===== src/rtl/seven_way_rr_arbiter.sv =====
// Round-robin arbiter/sequencer driving the select of a 7:1 mux (codes 0..6 only).
// Optional forced tenure end after MAX_HOLD cycles when ARB_TIMEOUT_EN is defined.
module seven_way_rr_arbiter #(
  parameter int CNT_W    = 5,
  parameter int MAX_HOLD = 16
) (
  input  logic             clk,
  input  logic             reset,
  input  logic [6:0]       req,
  input  logic             done,
  output logic [6:0]       grant,
  output logic [2:0]       sel,
  output logic             busy,
  output logic [CNT_W-1:0] hold_cnt,
  output logic             timeout
);

  typedef enum logic [1:0] {IDLE, GRANT, TURN} state_t;

  state_t           state_reg, state_next;
  logic [6:0]       grant_reg, grant_next;
  logic [2:0]       sel_reg, sel_next;
  logic [2:0]       last_reg, last_next;
  logic [CNT_W-1:0] hold_reg, hold_next;
  logic             timeout_reg, timeout_next;

  logic [2:0] cand [7];
  logic [2:0] winner;
  logic       release_now;
  logic       force_release;

  // cand[gi] is the index visited gi+1 steps after the previous owner, modulo 7
  generate
    for (genvar gi = 0; gi < 7; gi++) begin : g_cand
      logic [3:0] sum;
      assign sum      = {1'b0, last_reg} + 4'(gi + 1);
      assign cand[gi] = (sum >= 4'd7) ? 3'(sum - 4'd7) : sum[2:0];
    end
  endgenerate

  always_comb begin
    winner = 3'd0;
    for (int i = 6; i >= 0; i--) begin
      if (req[cand[i]]) winner = cand[i];
    end
  end

  assign release_now = done | ~req[last_reg];

`ifdef ARB_TIMEOUT_EN
  assign force_release = ~release_now && (hold_reg == CNT_W'(MAX_HOLD - 1));
`else
  assign force_release = 1'b0;
`endif

  always_comb begin
    state_next   = state_reg;
    grant_next   = grant_reg;
    sel_next     = sel_reg;
    last_next    = last_reg;
    hold_next    = hold_reg;
    timeout_next = 1'b0;
    case (state_reg)
      IDLE: begin
        if (|req) begin
          state_next = GRANT;
          grant_next = 7'b0000001 << winner;
          sel_next   = winner;
          last_next  = winner;
          hold_next  = '0;
        end
      end
      GRANT: begin
        if (release_now || force_release) begin
          state_next   = TURN;
          grant_next   = '0;
          hold_next    = '0;
          timeout_next = force_release;
        end else if (hold_reg != {CNT_W{1'b1}}) begin
          hold_next = hold_reg + 1'b1;
        end
      end
      TURN:    state_next = IDLE;
      default: state_next = IDLE;
    endcase
  end

  always_ff @(posedge clk) begin
    if (reset) begin
      state_reg   <= IDLE;
      grant_reg   <= '0;
      sel_reg     <= 3'd0;
      last_reg    <= 3'd6;
      hold_reg    <= '0;
      timeout_reg <= 1'b0;
    end else begin
      state_reg   <= state_next;
      grant_reg   <= grant_next;
      sel_reg     <= sel_next;
      last_reg    <= last_next;
      hold_reg    <= hold_next;
      timeout_reg <= timeout_next;
    end
  end

  assign grant    = grant_reg;
  assign sel      = sel_reg;
  assign busy     = (state_reg == GRANT);
  assign hold_cnt = hold_reg;
  assign timeout  = timeout_reg;

endmodule


===== config.mk =====
export PLATFORM = asap7
export DESIGN_NAME = seven_way_rr_arbiter
export DESIGN_NICKNAME = d
export VERILOG_FILES = /design/src/rtl/seven_way_rr_arbiter.sv
export SDC_FILE = /design/constraint.sdc
export NUM_CORES = 1
export LEC_CHECK = 0
export BUFFER_PORTS_ARGS = -buffer_cell BUFx3_ASAP7_75t_R
export CAP_MARGIN = 20
export CORE_UTILIZATION = 32
export CORNER = TC
export CTS_BUF_LIST = BUFx2_ASAP7_75t_R
export DETAILED_ROUTE_END_ITERATION = 8
export PLACE_DENSITY = 0.48
export SYNTH_ARGS = -nofsm -noshare
export SYNTH_HDL_FRONTEND = slang
export SYNTH_SLANG_ARGS = --single-unit

===== constraint.sdc =====
# times in ps, capacitances in fF
create_clock -name clk -period 1120 [get_ports clk]
set_clock_uncertainty 5 [all_clocks]
set_input_delay 56 -clock clk [delete_from_list [all_inputs] [get_ports clk]]
set_output_delay 56 -clock clk [all_outputs]
set_load 0.5 [all_outputs]

# --- Word-level counts from Yosys, hierarchy flattened ---
# Index checks and enable logic that the tools add are counted.
word_totals:
  reg_bits: 20
  latchBits: 0
  ramBits: 0
  romBits: 0
  input_bits: 10
  out_inout_bits: 17
  n_memories: 0
op_classes:
  n_addsub: 15
  multipliers: 0
  div: 0
  order_cmp: 15
  n_eq_ne: 5
  shift: 1
  mux: 40
  n_bitwise: 2
  n_reduce_logical: 7
op_table:
  columns: ["cell", "n"]
  rows:
  - ["two-way mux 3 bit", 14]
  - ["less-than comparator 3 x 4 -> 1 bit (second input constant)", 8]
  - [">= comparator 4 x 3 -> 1 bit (second input constant)", 7]
  - ["binary-select mux 1 bit (select 3 bit)", 8]
  - ["subtractor 3 bit (second input constant)", 7]
  - ["adder 3 x 3 -> 4 bit (second input constant)", 4]
  - ["two-way mux 5 bit", 3]
  - ["two-way mux 7 bit", 2]
  - ["case mux 7 bit (2 select lines)", 1]
  - ["case mux 5 bit (2 select lines)", 1]
  - ["adder 3 x 2 -> 4 bit (second input constant)", 2]
  - ["two-way mux 1 bit", 8]
  - ["OR reduction 7 bit", 1]
  - ["left shift 1 x 3 -> 7 bit (first input constant)", 1]
  - ["AND reduction 3 bit", 2]
  - ["adder 5 x 1 -> 5 bit (second input constant)", 1]
  - ["inequality test 5 bit (second input constant)", 1]
  - ["adder 3 x 1 -> 4 bit (second input constant)", 1]
  - ["two-way mux 2 bit", 2]
  - ["case mux 2 bit (2 select lines)", 1]
  - ["AND reduction 2 bit", 2]
  - ["inequality test 3 x 1 -> 1 bit (second input constant)", 1]
  - ["== test 2 x 1 -> 1 bit (second input constant)", 1]
  - ["logical NOT 2 bit", 1]
  - ["5 further kinds", 5]

# --- Longest topological paths before layout ---
# Gate-level depths: netlist of the first run.
logic_depth:
  word_depth: 15
  mapped_depth: 11
  depth_no_buf: 9

# --- Worst setup path after synthesis of the first run ---
# No wires, ideal clock.
synth_path:
  kind: "register -> register"
  startpoint: "register sel[0] (netlist name)"
  endpoint: "register hold_reg[2] (netlist: hold_cnt[2])"
  setup_time_ps: 20.4
  arrival_ps: 355.4
  required_ps: 1094.6
  path_slack_ps: 739.2
  stages_incl_launch_ff: 11
  path_buffers: 3
  period_less_slack_ps: 380.8
  path_cell_list: "DFFHQNx1 > BUFx6f > BUFx3 > BUFx3 > AO32x1 > NOR2x1 > OR4x1 > OR3x1 > OR4x1 > OA21x2 > NOR2x1"
synth_lines:
  columns: ["element", "line", "rtl"]
  rows:
  - ["end signal, assigned", "101", "hold_reg <= hold_next;"]
  - ["end, declared", "24", "logic [CNT_W-1:0] hold_reg, hold_next;"]

# --- Final worst setup path of the first run ---
layout_path:
  startpoint: "register last_reg[1]"
  endpoint: "register sel_reg[1] (netlist: sel[1])"
layout_via:
  elab_chain_len: 12
  elab_cells_between_ends: 49
  cone_classes: "14 x add/sub; 7 x order compare; 28 x mux"
layout_lines:
  columns: ["element", "line", "rtl"]
  rows:
  - ["start, declared", "23", "logic [2:0] last_reg, last_next;"]
  - ["start signal, assigned", "100", "last_reg <= last_next;"]
  - ["adder 3 x 3 -> 4 bit", "36", "assign sum = {1'b0, last_reg} + 4'(gi + 1);"]
  - [">= comparator 4 x 3 -> 1 bit or subtractor 3 bit (tied branches)", "37", "assign cand[gi] = (sum >= 4'd7) ? 3'(sum - 4'd7) : sum[2:0];"]
  - ["two-way mux 3 bit", "37", null]
  - ["binary-select mux 1 bit (select 3 bit)", "44", "if (req[cand[i]]) winner = cand[i];"]
  - ["two-way mux 1 bit (implied by the code)", "44", null]
  - ["two-way mux 3 bit (6 in series)", "44", null]
  - ["two-way mux 3 bit *", "44", null]
  - ["end signal, assigned", "99", "sel_reg <= sel_next;"]
  - ["end, declared", "22", "logic [2:0] sel_reg, sel_next;"]
# Mark *: on every way between the ends. The rest lies on a longest branch, timed or not. The select of a mux whose other input is x is not followed.
# A chain may end at the register's enable or synchronous reset.

==> flow_summary.ini, run 1 <==
[status]
outcome = completed

[timing]
worst_pin_slew_ps = 181
finalWorstPathRequiredPeriod_ps = 483
holdWs_ps = 18.3
setup_viol = 0
max_freq_ghz = 2.07
post-route-period-util_pct = 43.1
finalMaxSlewViolations = 0
hold_violations = 0
rsz0062_at_grt = no
fin_setup_tns_ps = 0
max_slew_margin_pct = 43.5

[clocking]
cts_tree = done
cts-root-buf = BUFx2
post-cts-setup-buffers = 0
cts_buffers = 3
path_clk_slew_ps = 32
htree_levels = 1
cts_resized = 0
cts_max_path_buffers = 2
clock_latency_ps = 45
cts.sinks = 19
holdBufCountCts = 0

[floorplan]
die_w_um = 11.2
dieArea_um2 = 125
start_util_pct = 33.1
die_height_um = 11.2
rows = 33
core_area_um2 = 81.3
io_pins = 27

[pwr]
vdd_drop_max_mv = 1.24
p_leak_nw = 24.5
pwr_density_cell_nw_per_um2 = 6400

[layout]
num_antenna_cells = 0
nets = 262
drive_above_1_share_pct = 35.1
instances_no_fill = 317
largest_reg_flops = 7
finish.utilization_pct = 37.1
syn_to_final_growth_pct = 12.1

[yosys]
yosys-top-cells-area = DFFHQNx1 21%, AND2x2 7.1%, AO21x1 6.8%, AO32x1 4.8%, OA21x2 4.5%
syn-cell-area_um2 = 26.9
synth_xor_area_share_pct = 2.38
ys_seq_area_share_pct = 20.6
synthesis.instances = 234
synth-async-reset-ratio_pct = 0
yosys_warnings = 1
synth_comb_area_leader = compound AO/OA/AOI/OAI gates
synth_compound_area_share_pct = 42.2
synth-simple-area-share_pct = 25.3
avgSynthCellArea_um2 = 0.115
synth_flop_cell = DFFHQNx1
ys_ff_latch = 19
synthAdderAreaFrac_pct = 0
ys_types = 33
yosysMostFrequentCell = INVx1
synth_top_area_cell = DFFHQNx1
synth_commonest_cells = 25 x INVx1, 22 x AND2x2, 21 x AO21x1, 19 x DFFHQNx1, 13 x NAND2x1
synth_fp_nets = 244
synth_top_area_share_pct = 20.6

[critical_path]
cp.required_ps = 1159
critPathArrivalTime_ps = 522
end_kind = register
crit_slowest_cell = DFFHQNx1
cp_common_cell = OA211x2
path_cells = INVx3 -> AND2x2 -> AO22x1 -> AOI211x1 -> AOI21x1 -> OA211x2 -> OR4x1 -> AO221x1 -> OA211x2
worst_setup_path_start_kind = register
cp_slowest_stage_delay_ps = 131
critPathMaxFanout = 21
crit_type = reg -> reg

[drt]
dr.pass1.iters = 3
routedWlPerCell_um = 1.91
drcViolationCount = 0
drt_iter0_drc = 59
vias = 2273
viasPerCell = 7.17
drt_wl_total_um = 607
drtAntennaViolNets = 0

[global_route]
grt_pass1_wl_um = 966
gr-total-overflow = 0
grt_pass1_vias = 1976
track_usage_pct = 5.98
grt_start_max_net_pins = 33

[place]
dp_cells = 313
io_buffers = 25
dp_hpwl_um = 475
gp_congestion = 0.537

[min_path]
hold_path.class = in -> reg

[job]
cap_viol_max_count = 0
==> logic make-up (layout without fill, tap and decap cells) <==
| group | count (synthesis) | count (layout) |
|---|---|---|
| flip-flops | 19 | 19 |
| AO/OA/AOI/OAI | 95 | 95 |
| AND/OR/NAND/NOR | 74 | 74 |
| buffers and inverters | 41 | 58 |
| XOR/XNOR | 4 | 4 |
| other | 1 | 1 |
==> worst max-delay path, delay by kind of cell, from the launching register on <==
family	cells	cell delay, ps
compound gates	6	204
simple gates	2	91
buf+inv	1	43
flops	1	131
==> cells in the final DEF, fill, tap and decap left out, types with 7 or more instances in the layout <==
| cell type | instances |
|---|---|
| BUFx3 | 26 |
| INVx1 | 25 |
| AND2x2 | 22 |
| AO21x1 | 21 |
| DFFHQNx1 | 19 |
| NAND2x1 | 13 |
| OA21x2 | 12 |
| AO32x1 | 11 |
| NOR2x1 | 10 |
| AOI21x1 | 10 |
| OA211x2 | 9 |
| OR3x1 | 8 |
| OR4x1 | 7 |
| OAI21x1 | 7 |
==> routing by layer <==
metal	vias up	track usage, %	wire, um
M3	113	12.2	304
M5	0	1.21	12
M2	1260	13.8	246
M7	-	0	0
M1	885	-	-
M6	0	0	0
M4	15	1.69	44
==> report_power, final <==
part           switching [W]  internal [W]    total, W
clock             0.00000607    0.00000365  0.00000972
sequential        0.00000796     0.0000306   0.0000386
combinational      0.0000773     0.0000677    0.000145
==> path summary, 6_finish.rpt <==
| path | from | to | slack, ps | cells past startpoint |
|---|---|---|---|---|
| worst min-delay path | reset | hold_cnt[1] | 18 | 2 |
| worst min register to register | grant[3] | grant[3] | 58 | 2 |
| worst max-delay path | last_reg[1] | sel[1] | 637 | 9 |
| worst max register to register | last_reg[1] | sel[1] | 637 | 9 |
==> area by class of cell <==
cell class / instances / area (um2)
tie: 1 / 0.0437
multi-input combinational: 173 / 18.8
timing repair buffer: 26 / 2.27
sequential: 19 / 5.54
clock buffer: 4 / 0.292
fill: 441 / 51.1
inverter: 28 / 1.30
tap: 66 / 1.92
==> metrics by stage <==
stage / worst slack, ps / power (W) / instance area, um2
floorplan: 739 / 0.000168 / 26.9
global placement: 650 / 0.000186 / 29.9
detailed placement: 646 / 0.000185 / 29.9
CTS: 643 / 0.000194 / 30.2
global route: 626 / 0.000202 / 30.2
finish: 637 / 0.000193 / 30.2
No activity file was read; power rests on OpenSTA's default activity.
==> run 2, diff against run 1 <==
==> constraint.sdc (replaced) <==
# times in ps, capacitances in fF
create_clock -name clk -period 470 [get_ports clk]
set_clock_uncertainty 5 [all_clocks]
set_input_delay 23.5 -clock clk [delete_from_list [all_inputs] [get_ports clk]]
set_output_delay 23.5 -clock clk [all_outputs]
set_load 0.5 [all_outputs]
==> run 2 against run 1 <==
- clock-buffer cell count is the same
- non-clock buffer count increased by 9
- routed wire length fell by 1.2%
- global-route usage about the same
- critical endpoint is now sel[0]
==> flow_summary.ini, run 2 (same netlist as run 1, synthesis figures left out) <==
[place]
dpl_worst_slack_ps = 38.5
gp_congestion = 0.534
dp_cells = 319
io_buffers = 25
dp_hpwl_um = 484

[critical_path]
critPathArrivalTime_ps = 480
end_kind = register
critPathMaxFanout = 17
worst_setup_path_start_kind = register
cp.required_ps = 512
crit_type = reg -> reg

[layout]
num_antenna_cells = 0
n_fill_cell = 443
nets = 271
syn_to_final_growth_pct = 15.1
largest_reg_flops = 7
instances_no_fill = 326
drive_above_1_share_pct = 37.3
final_cell_mix = 31 x BUFx3, 25 x INVx1, 22 x AND2x2
layout_commonest_cell = BUFx3

[floorplan]
start_util_pct = 33.1
die_height_um = 11.2
dieArea_um2 = 125
rows = 33
core_area_um2 = 81.3
die_w_um = 11.2
io_pins = 27

[drt]
vias = 2189
routedWlPerCell_um = 1.84
viasPerCell = 6.71
drtAntennaViolNets = 0
dr.pass1.iters = 3
drt_iter0_drc = 97
drt_wl_total_um = 600
drcViolationCount = 0

[clocking]
cts-root-buf = BUFx2
cts_buffers = 3
clock_latency_ps = 48
cts_resized = 0
htree_levels = 1
cts_tree = done
cts_max_path_buffers = 2
path_clk_slew_ps = 36
cts.sinks = 19

[timing]
max_slew_margin_pct = 62.8
max_freq_ghz = 2.28
post-route-period-util_pct = 93.3
rsz0062_at_grt = no
setup_viol = 0
fin_setup_tns_ps = 0
finalWorstPathRequiredPeriod_ps = 438
worst_pin_slew_ps = 119
hold_violations = 0
fin_ws_ps = 31.7
finalMaxSlewViolations = 0

[job]
cap_viol_max_count = 0

[status]
outcome = completed

[global_route]
grt_start_max_net_pins = 18
grt_pass1_vias = 1940
track_usage_pct = 5.96
grt_pass1_wl_um = 962
gr-total-overflow = 0

[pwr]
p_leak_nw = 25.6
pwr_density_cell_nw_per_um2 = 15200
vdd_drop_max_mv = 2.81

[min_path]
hold_path.class = in -> reg
## run 2: cell type report
cell class / instances / area, um2 / share of cell area [%]
Clock buffer: 4 / 0.292 / 0.941
Inverter: 28 / 1.30 / 4.19
Multi-Input combinational cell: 173 / 18.8 / 60.7
Sequential cell: 19 / 5.54 / 17.9
Tap cell: 66 / 1.92 / 6.21
Tie cell: 1 / 0.0437 / 0.141
Timing Repair Buffer: 35 / 3.08 / 9.93
## run 2: critical path: stages, from the launching register on
cell	delay, ps
DFFHQNx1	88
INVx2	50
OA211x2	56
OR3x1	29
AO32x1	38
OA211x2	41
OA211x2	38
OR3x1	34
AND2x2	27
OA211x2	32
## run 2: worst paths after layout
path,from,endpoint,slack [ps],depth (start not counted)
max,sel[0],sel[0],32,9
min,done,state_reg[0],9,3
max reg2reg,sel[0],sel[0],32,9
min reg2reg,grant[6],grant[6],58,2
## run 2: what timing repair did
item / CTS / global route
setup buffers: 0 / 0
hold buffers: 3 / 0
endpoints found under the hold margin: 5 / 0
## run 2: metal layers
layer	vias up	GRT usage, %	routed length, um
M7	-	0	0
M4	14	1.72	44
M1	903	-	-
M5	0	1.35	12
M2	1177	14.7	260
M3	95	11.2	283
M6	0	0	0
## run 2: metrics by stage
step	total power (W)	utilization (%)	hold slack, ps	instance area [um2]
after floorplan	0.000400	-	42.8	26.9
after global placement	0.000453	37.5	41.5	30.5
after detailed placement	0.000450	37.5	41.1	30.5
after CTS	0.000473	38.1	7.46	31.0
after global routing	0.000493	38.1	6.38	31.0
final	0.000471	38.1	8.85	31.0
## run 2: where the power goes
group	switching [W]	internal (W)	total [W]
sequential	0.0000139	0.0000729	0.0000868
clock	0.0000151	0.00000870	0.0000238
combinational	0.000190	0.000170	0.000360
